===== src/rtl/oai_reg_toggle.sv =====
// oai_reg_toggle: per-slice OR-AND-INVERT with an enable-gated output pipeline,
// a sticky valid bit per stage and a saturating count of output bit toggles.
module oai_reg_toggle #(
    parameter int WIDTH = 4,
    parameter int NPAIR = 2,
    parameter int PIPE  = 1,
    parameter int CNTW  = 16
) (
    input  logic                   CLK,
    input  logic                   RST,
    input  logic                   EN,
    input  logic [NPAIR*WIDTH-1:0] INA,
    input  logic [NPAIR*WIDTH-1:0] INB,
    input  logic [WIDTH-1:0]       INC,
    input  logic                   CLR,
    output logic [WIDTH-1:0]       QN,
    output logic                   QVLD,
    output logic [CNTW-1:0]        TOGCNT,
    output logic                   TOGSAT
);

    // Popcount width, and a sum width wide enough that cnt + popcount never wraps.
    localparam int PCW = $clog2(WIDTH + 1);
    localparam int SW  = ((CNTW > PCW) ? CNTW : PCW) + 1;
    localparam logic [CNTW-1:0] CNT_MAX = '1;

    logic [WIDTH-1:0] oai_comb;

    // One OAI gate per slice: every pair ORed, the ORs ANDed with INC, then inverted.
    genvar gi, gk;
    generate
        for (gi = 0; gi < WIDTH; gi++) begin : g_slice
            logic [NPAIR-1:0] pair_or;
            for (gk = 0; gk < NPAIR; gk++) begin : g_pair
                assign pair_or[gk] = INA[gk*WIDTH+gi] | INB[gk*WIDTH+gi];
            end
            assign oai_comb[gi] = ~(INC[gi] & (&pair_or));
        end
    endgenerate

    logic [WIDTH-1:0] stage_reg [PIPE];
    logic [WIDTH-1:0] stage_in  [PIPE];
    logic [PIPE-1:0]  valid_reg;
    logic [PIPE-1:0]  valid_in;

    // Output pipeline: stage 0 takes the gate result, later stages shift. The valid
    // bit travels with the data so QVLD only rises once real data reaches the end.
    generate
        for (gi = 0; gi < PIPE; gi++) begin : g_stage
            if (gi == 0) begin : g_first
                assign stage_in[gi] = oai_comb;
                assign valid_in[gi] = 1'b1;
            end else begin : g_next
                assign stage_in[gi] = stage_reg[gi-1];
                assign valid_in[gi] = valid_reg[gi-1];
            end

            // Stage register: reset to all-ones/invalid, load only when EN is high.
            always_ff @(posedge CLK) begin
                if (RST) begin
                    stage_reg[gi] <= '1;
                    valid_reg[gi] <= 1'b0;
                end else if (EN) begin
                    stage_reg[gi] <= stage_in[gi];
                    valid_reg[gi] <= valid_in[gi];
                end
            end
        end
    endgenerate

    logic [WIDTH-1:0] toggle_bits;
    logic [PCW-1:0]   toggle_pop;
    logic [SW-1:0]    cnt_sum;
    logic             sat_hit;
    logic [CNTW-1:0]  cnt_reg;
    logic             sat_reg;

    assign toggle_bits = stage_in[PIPE-1] ^ stage_reg[PIPE-1];

    // Number of QN bits that flip if the last stage loads this cycle.
    always_comb begin
        toggle_pop = '0;
        for (int i = 0; i < WIDTH; i++) begin
            toggle_pop = toggle_pop + PCW'(toggle_bits[i]);
        end
    end

    assign cnt_sum = SW'(cnt_reg) + SW'(toggle_pop);
    assign sat_hit = (cnt_sum >= SW'(CNT_MAX));

    // Toggle counter: reset beats clear, clear beats the increment, and the
    // counter pins at its maximum once reached, raising the sticky flag.
    always_ff @(posedge CLK) begin
        if (RST || CLR) begin
            cnt_reg <= '0;
            sat_reg <= 1'b0;
        end else if (EN) begin
            if (sat_hit) begin
                cnt_reg <= CNT_MAX;
                sat_reg <= 1'b1;
            end else begin
                cnt_reg <= cnt_sum[CNTW-1:0];
            end
        end
    end

    assign QN     = stage_reg[PIPE-1];
    assign QVLD   = valid_reg[PIPE-1];
    assign TOGCNT = cnt_reg;
    assign TOGSAT = sat_reg;

endmodule


===== config.mk =====
export PLATFORM = ihp-sg13g2
export DESIGN_NAME = oai_reg_toggle
export DESIGN_NICKNAME = d
export VERILOG_FILES = /design/src/rtl/oai_reg_toggle.sv
export SDC_FILE = /design/constraint.sdc
export NUM_CORES = 1
export LEC_CHECK = 0
export BUFFER_PORTS_ARGS = -buffer_cell sg13g2_buf_1
export CORE_ASPECT_RATIO = 2
export CORE_MARGIN = 35
export CORE_UTILIZATION = 33
export DETAILED_ROUTE_END_ITERATION = 6
export HOLD_SLACK_MARGIN = 0.12
export PLACE_DENSITY_LB_ADDON = 0.05
export SYNTH_ARGS = -nofsm -noshare
export SYNTH_HDL_FRONTEND = slang
export SYNTH_SLANG_ARGS = --single-unit

===== constraint.sdc =====
create_clock -name CLK -period 5.5 [get_ports CLK]
set_input_delay 0.55 -clock CLK [delete_from_list [all_inputs] [get_ports CLK]]
set_output_delay 0.55 -clock CLK [all_outputs]
set_load 0.02 [all_outputs]

==> key figures, run 1 <==
Status
  • Status: finished clean

Placed design
  • RePlAce Congestion: 0.534
  • Dpl hpwl: 6010 um
  • Place WS: 2790 ps
  • Port Buffer Count: 45

Logic synthesis
  • Ys Warns: 1
  • Yosys cell types: 29
  • Number of synthesized register bits: 22
  • Syn Inst Count: 178
  • Mapped Area: 0.00262 mm^2
  • Avg Synthesized Cell Area: 14.7 um^2
  • Register area share after synthesis: 41.1%

Job
  • Max capacitance violation total: 0

Detailed routing
  • Metal4 WL: 218 um
  • Via count: 1,493
  • Metal3 routed wirelength: 2880 um
  • DRT Metal2 WL: 4020 um
  • Antenna viol nets, final: 0
  • Drt drc: 0
  • DR pass1 iterations: 4
  • Vias per cell: 6.00
  • Avg WL per Cell: 28.6 um
  • WL final: 7120 um
  • 1st-iter DRT viols: 89

Timing
  • Final setup margin: 2950 ps
  • Slew at the pin closest to its max-slew limit: 433 ps
  • Clock skew: 4.75 ps
  • Setup TNS: 0 ps
  • RSZ-0062 raised after global routing: no
  • Slew Limit Fails: 0
  • Tcrit/Tclk final: 46.4%
  • Pins over their fanout limit: 0
  • Setup violators final: 0
  • Final hold violations: 0
  • Crit path time final: 2550 ps
  • Slew headroom: 82.7%
  • Max Fclk: 0.392 GHz

Clocking
  • Clk sinks: 22
  • Hold buffers post-CTS: 0
  • Clock latency at the later pin of the worst-skew pair: 190 ps
  • Resize count post-CTS: 0
  • CTS tree: built
  • CTS H-Tree Depth: 2
  • CTS Buffer Depth: 2
  • Clk slew on worst S/H paths: 50 ps
  • Cts bufs inserted: 5
  • Post-CTS setup repair buffer count: 0
  • CTS root buf: buf_4

Cells and area
  • Share of layout cells above drive strength 1: 4.42%
  • Final nets: 273
  • Area grow syn2layout: 20.8%
  • Commonest non-fill, non-tap cell in the layout: buf_1
  • Number of flip-flops in the largest register: 16
  • Diode count: 0
  • Commonest non-fill, non-tap cells in the layout: buf_1, dfrbpq_1, tiehi

Global route
  • Global Route Usage Sum: 3.69%
  • Pin count of the biggest net entering global routing: 9
  • First-pass GRT wire length: 10,500 um
  • Number of global-route vias before repair: 1,462
  • GRT overflow: 0
  • Initial antenna violation count: 0

Pwr
  • Leak: 277 nW
  • P per Cell Area: 106 mW/mm^2
  • Worst IR drop on VDD: 1.43 mV

Critical path
  • Crit path capture type: register
  • Critical path required time: 5560 ps
  • Worst-path maximum fanout: 8
  • Worst Path Arrival: 2610 ps
  • Worst Path Class, Setup: input pin to register
  • Startpoint Class: input pin

Die
  • Total Die Area: 0.0261 mm^2
  • Initial Util: 34.4%
  • Core ar.: 0.00761 mm^2
  • # Taps: 0
  • Boundary pin count: 46
  • Floorplan die width: 133 um
  • Die H: 196 um
  • Row cnt: 32

Worst hold path
  • Hold Path Class: register to register
==> layout make-up <==
cell class	instances	area (um^2)
sequential	22	1080
fill	531	4440
multi-input combinational	141	1450
timing repair buffer	48	348
inverter	9	49.0
clock inverter	2	10.9
clock buffer	5	72.6
tie	22	160
==> stage by stage <==
stage | util (%) | power [mW] | cells | hold slack, ps | area, um^2
after global placement | 40.5 | 0.268 | 242 | 279 | 3080
after detailed placement | 40.5 | 0.267 | 242 | 288 | 3080
after CTS | 41.6 | 0.340 | 249 | 300 | 3170
after floorplan | - | 0.252 | 199 | 327 | 2770
final | 41.6 | 0.337 | 249 | 291 | 3170
after global routing | 41.6 | 0.350 | 249 | 313 | 3170
==> logic make-up (layout without fill, tap and decap cells) <==
logic type | count (synthesis) | in the layout | synth area share, %
AOI/OAI and AO/OA | 51 | 51 | 19.5
xor gates and xnor gates | 6 | 6 | 3.32
buffers and inverters | 14 | 64 | 3.32
DFF | 22 | 22 | 41.1
other | 1 | 22 | 0.277
and+or+nand+nor | 84 | 84 | 32.5
==> worst paths after layout <==
| path | start | end | slack [ps] | cells past startpoint |
|---|---|---|---|---|
| max | INA[4] | TOGCNT[11]$_SDFFE_PP0P_ | 2950 | 10 |
| max reg2reg | stage_reg[0][3]$_SDFFCE_PN1P_ | TOGCNT[11]$_SDFFE_PP0P_ | 3360 | 8 |
| min reg2reg | TOGSAT$_SDFFE_PP0P_ | TOGSAT$_SDFFE_PP0P_ | 290 | 2 |
| min | TOGSAT$_SDFFE_PP0P_ | TOGSAT$_SDFFE_PP0P_ | 290 | 2 |
==> synth_stat cells <==
cell type / instances / area [um^2]
xnor2_1: 5 / 72.6
or3_2: 3 / 43.5
nand3_1: 7 / 63.5
or2_2: 1 / 10.9
a21oi_1: 19 / 172
nor2b_1: 1 / 9.07
buf_2: 1 / 9.07
o21ai_1: 21 / 191
inv_1: 9 / 49.0
dfrbpq_1: 22 / 1080
nand2b_1: 1 / 9.07
tiehi: 1 / 7.26
and4_1: 7 / 102
a221oi_1: 6 / 87.1
nor2_1: 15 / 109
nor4_2: 1 / 21.8
nand3b_1: 5 / 63.5
xor2_1: 1 / 14.5
buf_1: 4 / 29.0
a22oi_1: 2 / 21.7
nor3_1: 9 / 81.6
nand4_1: 5 / 54.4
nor2_2: 1 / 10.9
or3_1: 3 / 38.1
a21o_1: 3 / 38.1
and2_1: 3 / 27.2
or2_1: 2 / 18.1
nand2_1: 12 / 87.1
and3_1: 8 / 102
==> critical path, cell delays in order <==
cell	delay (ps)
buf_1	60
o21ai_1	100
o21ai_1	230
nand4_1	240
or2_1	160
a221oi_1	380
nand4_1	400
nor2_2	230
nand3_1	130
a221oi_1	130
==> power breakdown <==
group / internal (mW) / switching (mW)
sequential: 0.217 / 0.00235
combinational: 0.0161 / 0.0289
clock: 0.0347 / 0.0375
total: 0.268 / 0.0688
==> routing by layer <==
metal / vias to the layer above / part of all wire, % / GRT usage [%]
Metal1: 792 / - / -
Metal3: 32 / 40 / 5.16
Metal4: 0 / 3.1 / 0.0683
Metal2: 669 / 57 / 10.0
Metal5: - / 0 / 0
Power figures use the tool's default switching activity.
==> run 2: changes to the inputs <==
--- a/config.mk
+++ b/config.mk
@@ -5,8 +5,8 @@
 export SDC_FILE = /design/constraint.sdc
 export NUM_CORES = 1
 export LEC_CHECK = 0
+export ABC_AREA = 1
 export BUFFER_PORTS_ARGS = -buffer_cell sg13g2_buf_1
-export CORE_ASPECT_RATIO = 2
 export CORE_MARGIN = 35
 export CORE_UTILIZATION = 33
 export DETAILED_ROUTE_END_ITERATION = 6
==> constraint.sdc (replaced) <==
create_clock -name CLK -period 2 [get_ports CLK]
set_input_delay 0.2 -clock CLK [delete_from_list [all_inputs] [get_ports CLK]]
set_output_delay 0.2 -clock CLK [all_outputs]
set_load 0.02 [all_outputs]
==> key figures, run 2 <==
Status
  • Status: complete, but fails checks (was finished clean)
  • Failing checks: negative setup slack

Logic synthesis
  • Yosys cell types: 26 (was 29)
  • Mapped Area: 0.00251 mm^2 (was 0.00262 mm^2)
  • Top-area cell type share of the netlist area: 43.0% (was 41.1%)
  • Synth area leaders: dfrbpq_1, xnor2_1, inv_1 (was dfrbpq_1, o21ai_1, a21oi_1)
  • Syn Inst Count: 177 (was 178)
  • Number of synthesized register bits: 22 (unchanged)
  • Ys Warns: 1 (unchanged)
  • Avg Synthesized Cell Area: 14.2 um^2 (was 14.7 um^2)
  • Most frequent cell after synthesis: inv_1 (was dfrbpq_1)
  • Commonest cells post-synth: inv_1, dfrbpq_1, nor2_1 (was dfrbpq_1, o21ai_1, a21oi_1)
  • Most used DFF post-synth: dfrbpq_1 (unchanged)
  • Register area share after synthesis: 43.0% (was 41.1%)
  • Synth area leader: dfrbpq_1 (unchanged)

Clocking
  • CTS root buf: buf_4 (unchanged)
  • Clock latency at the later pin of the worst-skew pair: 190 ps (about the same)
  • CTS H-Tree Depth: 2 (unchanged)
  • CTS Buffer Depth: 2 (unchanged)
  • Clk slew on worst S/H paths: 50 ps (about the same)
  • Cts bufs inserted: 5 (unchanged)
  • Clk sinks: 22 (unchanged)
  • CTS tree: built (unchanged)

Detailed routing
  • Avg WL per Cell: 21.3 um (was 28.6 um)
  • Vias per cell: 4.94 (was 6.00)
  • Via count: 1,413 (was 1,493)
  • Metal4 WL: 49 um (was 218 um)
  • Drt drc: 0 (unchanged)
  • DR pass1 iterations: 4 (unchanged)
  • Antenna viol nets, final: 0 (unchanged)
  • Metal3 routed wirelength: 2780 um (was 2880 um)
  • WL final: 6080 um (was 7120 um)
  • DRT Metal2 WL: 3250 um (was 4020 um)
  • 1st-iter DRT viols: 70 (was 89)

Timing
  • Tcrit/Tclk final: 102%
  • Final setup margin: -37.7 ps (was 2950 ps)
  • Clock skew: 5.40 ps (was 4.75 ps)
  • Crit path time final: 2040 ps
  • Hold Slack: 171 ps (was 291 ps)
  • Slew Limit Fails: 0 (unchanged)
  • Pins over their fanout limit: 0 (unchanged)
  • Slew at the pin closest to its max-slew limit: 211 ps (was 433 ps)
  • Max Fclk: 0.491 GHz
  • Setup TNS: -309 ps (was 0 ps)
  • RSZ-0062 raised after global routing: yes (was no)
  • Setup violators final: 14 (was 0)
  • Final hold violations: 0 (unchanged)
  • Slew headroom: 91.6% (was 82.7%)

Critical path
  • Delay-heaviest family, CP: simple AND/OR/NAND/NOR gates (unchanged)
  • Crit path capture type: register (unchanged)
  • Largest stage delay on the critical path: 200 ps (was 400 ps)
  • Reg2Reg Depth: 18 (was 8)
  • Worst Path Class, Setup: register to register (was input pin to register)
  • Startpoint Class: register (was input pin)
  • Worst r2r dst: TOGCNT[10]$_SDFFE_PP0P_ (was TOGCNT[11]$_SDFFE_PP0P_)
  • Buf+Inv Stages, Crit Path: 4 (was 1)
  • Worst Path Arrival: 2110 ps (was 2610 ps)
  • CP Cell Sequence: inv_2 -> nand3_1 -> nand3_1 -> inv_1 -> a21oi_2 -> xnor2_1 -> nor2b_2 -> nor2b_2 -> nor3_2 -> nand4_1 -> nor3_2 -> nand3_1 -> nor3_2 -> nand3_1 -> buf_1 -> buf_1 -> and2_1 -> a21oi_1 (was buf_1 -> o21ai_1 -> o21ai_1 -> nand4_1 -> or2_1 -> a221oi_1 -> nand4_1 -> nor2_2 -> nand3_1 -> a221oi_1)
  • CP max stage cell: dfrbpq_2 (was nand4_1)
  • Worst-path maximum fanout: 3 (was 8)
  • RR Startpoint: stage_reg[0][0]$_SDFFCE_PN1P_ (was stage_reg[0][3]$_SDFFCE_PN1P_)
  • Most used cell, CP: nand3_1
  • R2R Setup Slk: -40 ps (was 3360 ps)
  • Critical path required time: 2070 ps (was 5560 ps)

Die
  • Boundary pin count: 46 (unchanged)
  • Initial Util: 34.7% (was 34.4%)
  • Floorplan die width: 157 um (was 133 um)
  • # Taps: 0 (unchanged)
  • Row cnt: 22 (was 32)
  • Die H: 157 um (was 196 um)
  • Core ar.: 0.00722 mm^2 (was 0.00761 mm^2)
  • Total Die Area: 0.0247 mm^2 (was 0.0261 mm^2)

Worst hold path
  • Worst hold start: RST (was TOGSAT$_SDFFE_PP0P_)
  • Hold depth: 2 (unchanged)
  • Worst hold endpoint: QVLD$_SDFFE_PP0P_ (was TOGSAT$_SDFFE_PP0P_)
  • Hold Path Class: input pin to register (was register to register)

Placed design
  • Dpl cells: 262 (was 242)
  • Port Buffer Count: 45 (unchanged)
  • Place WS: -201 ps (was 2790 ps)
  • Dpl hpwl: 5100 um (was 6010 um)
  • RePlAce Congestion: 0.513 (was 0.534)

Cells and area
  • Final design utilization: 47.0% (was 41.6%)
  • Area grow syn2layout: 35.6% (was 20.8%)
  • Final nets: 310 (was 273)
  • Final cell count without fillers: 286 (was 249)
  • Diode count: 0 (unchanged)
  • Number of flip-flops in the largest register: 16 (unchanged)
  • Commonest non-fill, non-tap cells in the layout: buf_1, inv_1, tiehi (was buf_1, dfrbpq_1, tiehi)
  • Commonest non-fill, non-tap cell in the layout: buf_1 (unchanged)
  • Share of layout cells above drive strength 1: 11.9% (was 4.42%)

Global route
  • Initial antenna violation count: 0 (unchanged)
  • First-pass GRT wire length: 9370 um (was 10,500 um)
  • GRT overflow: 0 (unchanged)
  • Global Route Usage Sum: 3.47% (was 3.69%)
  • Pin count of the biggest net entering global routing: 9 (unchanged)
  • Number of global-route vias before repair: 1,554 (was 1,462)

Pwr
  • Leak: 245 nW (was 277 nW)
  • P per Cell Area: 269 mW/mm^2 (was 106 mW/mm^2)
  • Worst IR drop on VDD: 2.16 mV (was 1.43 mV)

Job
  • Max capacitance violation total: 0 (unchanged)
[run 2: metrics by stage]
step / power [mW] / instance area, um^2
2_1_floorplan: 0.683 / 2660
3_3_place_gp: 0.719 / 3130
3_5_place_dp: 0.718 / 3130
4_1_cts: 0.922 / 3360
5_1_grt: 0.956 / 3400
6_report: 0.913 / 3400
[run 2: worst register-to-register path: cells and delay by family, from the launching register on]
family | cells | stage delay (ps)
xor+xnor | 1 | 120
flops | 1 | 200
compound gates | 2 | 130
simple gates | 11 | 1200
buf+inv | 4 | 250
[run 2: what timing repair did]
action / 4_1_cts / 5_1_grt
gates resized for setup: 8 / 4
pin swaps: 8 / 10
setup endpoints to repair: 13 / 17
setup buffers: 16 / 3
hold buffers: 0 / 0
[run 2: cell type report]
class | count | area (um^2)
fillers | 477 | 3830
multi-input cells | 121 | 1280
flip-flops and latches | 22 | 1080
repair buffers | 82 | 613
inverters | 32 | 181
tie cells | 22 | 160
clock buffers | 5 | 72.6
clock inverters | 2 | 10.9
[run 2: cells by family (layout without fill, tap and decap cells)]
logic type / after synthesis / after routing / synth area share [%]
other: 1 / 22 / 0.290
AO/OA/AOI/OAI: 34 / 34 / 13.5
AND/OR/NAND/NOR: 72 / 72 / 27.0
flip-flops: 22 / 22 / 43.0
XOR/XNOR: 15 / 15 / 8.69
buffers and inverters: 33 / 121 / 7.53
[run 2: worst max-delay path by stage]
stage	from	end	slack (ps)	depth (start not counted)
floorplan	INA[6]	TOGCNT[11]$_SDFFE_PP0P_	20	17
global placement	INA[4]	TOGCNT[8]$_SDFFE_PP0P_	-200	20
detailed placement	INB[6]	TOGCNT[8]$_SDFFE_PP0P_	-200	20
CTS	stage_reg[0][0]$_SDFFCE_PN1P_	TOGCNT[8]$_SDFFE_PP0P_	-30	18
global route	stage_reg[0][0]$_SDFFCE_PN1P_	TOGCNT[10]$_SDFFE_PP0P_	-270	18
finish	stage_reg[0][0]$_SDFFCE_PN1P_	TOGCNT[10]$_SDFFE_PP0P_	-40	18
[run 2: report_power, final]
| part | internal [mW] | switching (mW) | total (mW) |
|---|---|---|---|
| combinational | 0.0478 | 0.0666 | 0.114 |
| clock | 0.0952 | 0.101 | 0.196 |
| sequential | 0.596 | 0.00588 | 0.602 |
| total | 0.740 | 0.174 | 0.913 |
[run 2: routing by layer]
metal | track usage, % | part of all wire (%)
Metal5 | 0 | 0
Metal4 | 0 | 0.81
Metal3 | 6.03 | 46
Metal2 | 8.05 | 53
==> run 3: changes to the inputs <==
--- a/config.mk
+++ b/config.mk
@@ -5,10 +5,11 @@
 export SDC_FILE = /design/constraint.sdc
 export NUM_CORES = 1
 export LEC_CHECK = 0
-export ABC_AREA = 1
 export BUFFER_PORTS_ARGS = -buffer_cell sg13g2_buf_1
+export CORE_ASPECT_RATIO = 2
 export CORE_MARGIN = 35
 export CORE_UTILIZATION = 33
+export CTS_CLUSTER_DIAMETER = 80
 export DETAILED_ROUTE_END_ITERATION = 6
 export HOLD_SLACK_MARGIN = 0.12
 export PLACE_DENSITY_LB_ADDON = 0.05
==> key figures, run 3 (synthesized netlist as in run 1, its figures left out) <==
Detailed routing
  • Vias per cell: 5.75 (was 4.94)
  • Drt drc: 0 (unchanged)
  • Metal4 WL: 240 um (was 49 um)
  • Metal3 routed wirelength: 3010 um (was 2780 um)
  • Avg WL per Cell: 26.5 um (was 21.3 um)
  • Antenna viol nets, final: 0 (unchanged)
  • DR pass1 iterations: 4 (unchanged)
  • 1st-iter DRT viols: 87 (was 70)
  • DRT Metal2 WL: 4140 um (was 3250 um)
  • WL final: 7390 um (was 6080 um)
  • Via count: 1,603 (was 1,413)
  • Top sig layer: Metal4 (unchanged)

Clocking
  • CTS H-Tree Depth: 2 (unchanged)
  • Clk slew on worst S/H paths: 50 ps (about the same)
  • Cts bufs inserted: 5 (unchanged)
  • Clk sinks: 22 (unchanged)
  • Clock latency at the later pin of the worst-skew pair: 190 ps (about the same)
  • CTS tree: built (unchanged)
  • CTS root buf: buf_4 (unchanged)
  • CTS Buffer Depth: 2 (unchanged)

Placed design
  • Dpl hpwl: 6210 um (was 5100 um)
  • Port Buffer Count: 45 (unchanged)
  • RePlAce Congestion: 0.541 (was 0.513)
  • Place WS: 5.06 ps (was -201 ps)

Global route
  • First-pass GRT wire length: 11,100 um (was 9370 um)
  • Pin count of the biggest net entering global routing: 9 (unchanged)
  • Initial antenna violation count: 0 (unchanged)
  • Global Route Usage Sum: 3.93% (was 3.47%)
  • Number of global-route vias before repair: 1,601 (was 1,554)
  • GRT overflow: 0 (unchanged)

Timing
  • Pins over their fanout limit: 0 (unchanged)
  • RSZ-0062 raised after global routing: no (was yes)
  • Final setup margin: 193 ps (was -37.7 ps)
  • Slew headroom: 91.2% (was 91.6%)
  • Hold Slack: 254 ps (was 171 ps)
  • Setup TNS: 0 ps (was -309 ps)
  • Max Fclk: 0.553 GHz (was 0.491 GHz)
  • Tcrit/Tclk final: 90.4% (was 102%)
  • Slew at the pin closest to its max-slew limit: 220 ps (was 211 ps)
  • Clock skew: 4.03 ps (was 5.40 ps)
  • Setup violators final: 0 (was 14)
  • Final hold violations: 0 (unchanged)
  • Crit path time final: 1810 ps (was 2040 ps)
  • Slew Limit Fails: 0 (unchanged)

Critical path
  • Most used cell, CP: buf_1 (was nand3_1)
  • Startpoint Class: input pin (was register)
  • Worst-path maximum fanout: 5 (was 3)
  • Reg2Reg Depth: 11 (was 18)
  • CP Cell Sequence: buf_1 -> o21ai_1 -> or3_1 -> nand4_1 -> a21o_1 -> a221oi_1 -> buf_2 -> buf_1 -> nand3_1 -> buf_1 -> nor2_1 -> and3_1 -> nand2b_1 -> a21oi_1 (was inv_2 -> nand3_1 -> nand3_1 -> inv_1 -> a21oi_2 -> xnor2_1 -> nor2b_2 -> nor2b_2 -> nor3_2 -> nand4_1 -> nor3_2 -> nand3_1 -> nor3_2 -> nand3_1 -> buf_1 -> buf_1 -> and2_1 -> a21oi_1)
  • Worst r2r dst: TOGCNT[7]$_SDFFE_PP0P_ (was TOGCNT[10]$_SDFFE_PP0P_)
  • Crit path capture type: register (unchanged)
  • Largest stage delay on the critical path: 180 ps (was 200 ps)
  • Critical path required time: 2070 ps (about the same)
  • CP max stage cell: nand4_1 (was dfrbpq_2)
  • RR Startpoint: stage_reg[0][0]$_SDFFCE_PN1P_ (unchanged)
  • R2R Setup Slk: 190 ps (was -40 ps)
  • Worst Path Arrival: 1880 ps (was 2110 ps)
  • Worst Path Class, Setup: input pin to register (was register to register)

Pwr
  • Leak: 264 nW (was 245 nW)
  • P per Cell Area: 277 mW/mm^2 (was 269 mW/mm^2)
  • Worst IR drop on VDD: 4.74 mV (was 2.16 mV)

Die
  • # Taps: 0 (unchanged)
  • Floorplan die width: 133 um (was 157 um)
  • Total Die Area: 0.0261 mm^2 (was 0.0247 mm^2)
  • Boundary pin count: 46 (unchanged)
  • Core ar.: 0.00761 mm^2 (was 0.00722 mm^2)
  • Die H: 196 um (was 157 um)
  • Initial Util: 34.4% (was 34.7%)
  • Row cnt: 32 (was 22)

Cells and area
  • Commonest non-fill, non-tap cell in the layout: buf_1 (unchanged)
  • Share of layout cells above drive strength 1: 6.09% (was 11.9%)
  • Number of flip-flops in the largest register: 16 (unchanged)
  • Area grow syn2layout: 29.6% (was 35.6%)
  • Final nets: 303 (was 310)
  • Commonest non-fill, non-tap cells in the layout: buf_1, tiehi, o21ai_1 (was buf_1, inv_1, tiehi)
  • Diode count: 0 (unchanged)

Worst hold path
  • Worst hold start: CLR (was RST)
  • Hold depth: 4 (was 2)
  • Hold Path Class: input pin to register (unchanged)
  • Worst hold endpoint: TOGCNT[5]$_SDFFE_PP0P_ (was QVLD$_SDFFE_PP0P_)

Job
  • Max capacitance violation total: 0 (unchanged)

Status
  • Status: finished clean (was complete, but fails checks)
[run 3: how the worst max path moves through the flow]
stage / from / depth (start not counted) / endpoint
floorplan: INA[4] / 11 / TOGCNT[3]$_SDFFE_PP0P_
global placement: INA[7] / 14 / TOGCNT[2]$_SDFFE_PP0P_
detailed placement: INA[5] / 14 / TOGCNT[2]$_SDFFE_PP0P_
CTS: stage_reg[0][0]$_SDFFCE_PN1P_ / 11 / TOGCNT[7]$_SDFFE_PP0P_
global route: INA[7] / 14 / TOGSAT$_SDFFE_PP0P_
finish: INA[7] / 14 / TOGCNT[9]$_SDFFE_PP0P_
[run 3: worst max-delay path: cells and delay by family]
| family | cells | cell delay, ps |
|---|---|---|
| compound gates | 4 | 520 |
| buf+inv | 4 | 400 |
| simple gates | 6 | 760 |
[run 3: metrics by stage]
step	instance area, um^2	utilization, %	total power [mW]	instances
2_1_floorplan	2770	-	0.694	199
3_3_place_gp	3290	43.2	0.752	270
3_5_place_dp	3290	43.2	0.751	270
4_1_cts	3370	44.3	0.951	277
5_1_grt	3400	44.7	0.989	279
6_report	3400	44.7	0.940	279
[run 3: layout make-up]
class / instances / area [um^2]
fill: 518 / 4210
multi-input combinational: 141 / 1450
sequential: 22 / 1080
timing repair buffer: 78 / 572
tie: 22 / 160
clock buffer: 5 / 72.6
inverter: 9 / 49.0
clock inverter: 2 / 10.9
[run 3: metal layers]
layer / track usage (%) / vias to the layer above
Metal1: - / 853
Metal2: 10.6 / 714
Metal3: 5.65 / 36
Metal4: 0 / 0
Metal5: 0 / -
[run 3: where the power goes]
group	internal [mW]	total (mW)	switching [mW]
Sequential	0.598	0.605	0.00650
Clock	0.0952	0.196	0.100
Combinational	0.0567	0.140	0.0833
[run 3: repair_timing]
item,4_1_cts,5_1_grt
gates resized for setup,0,4
setup buffers,0,2
setup endpoints to repair,0,3
hold buffers,0,0
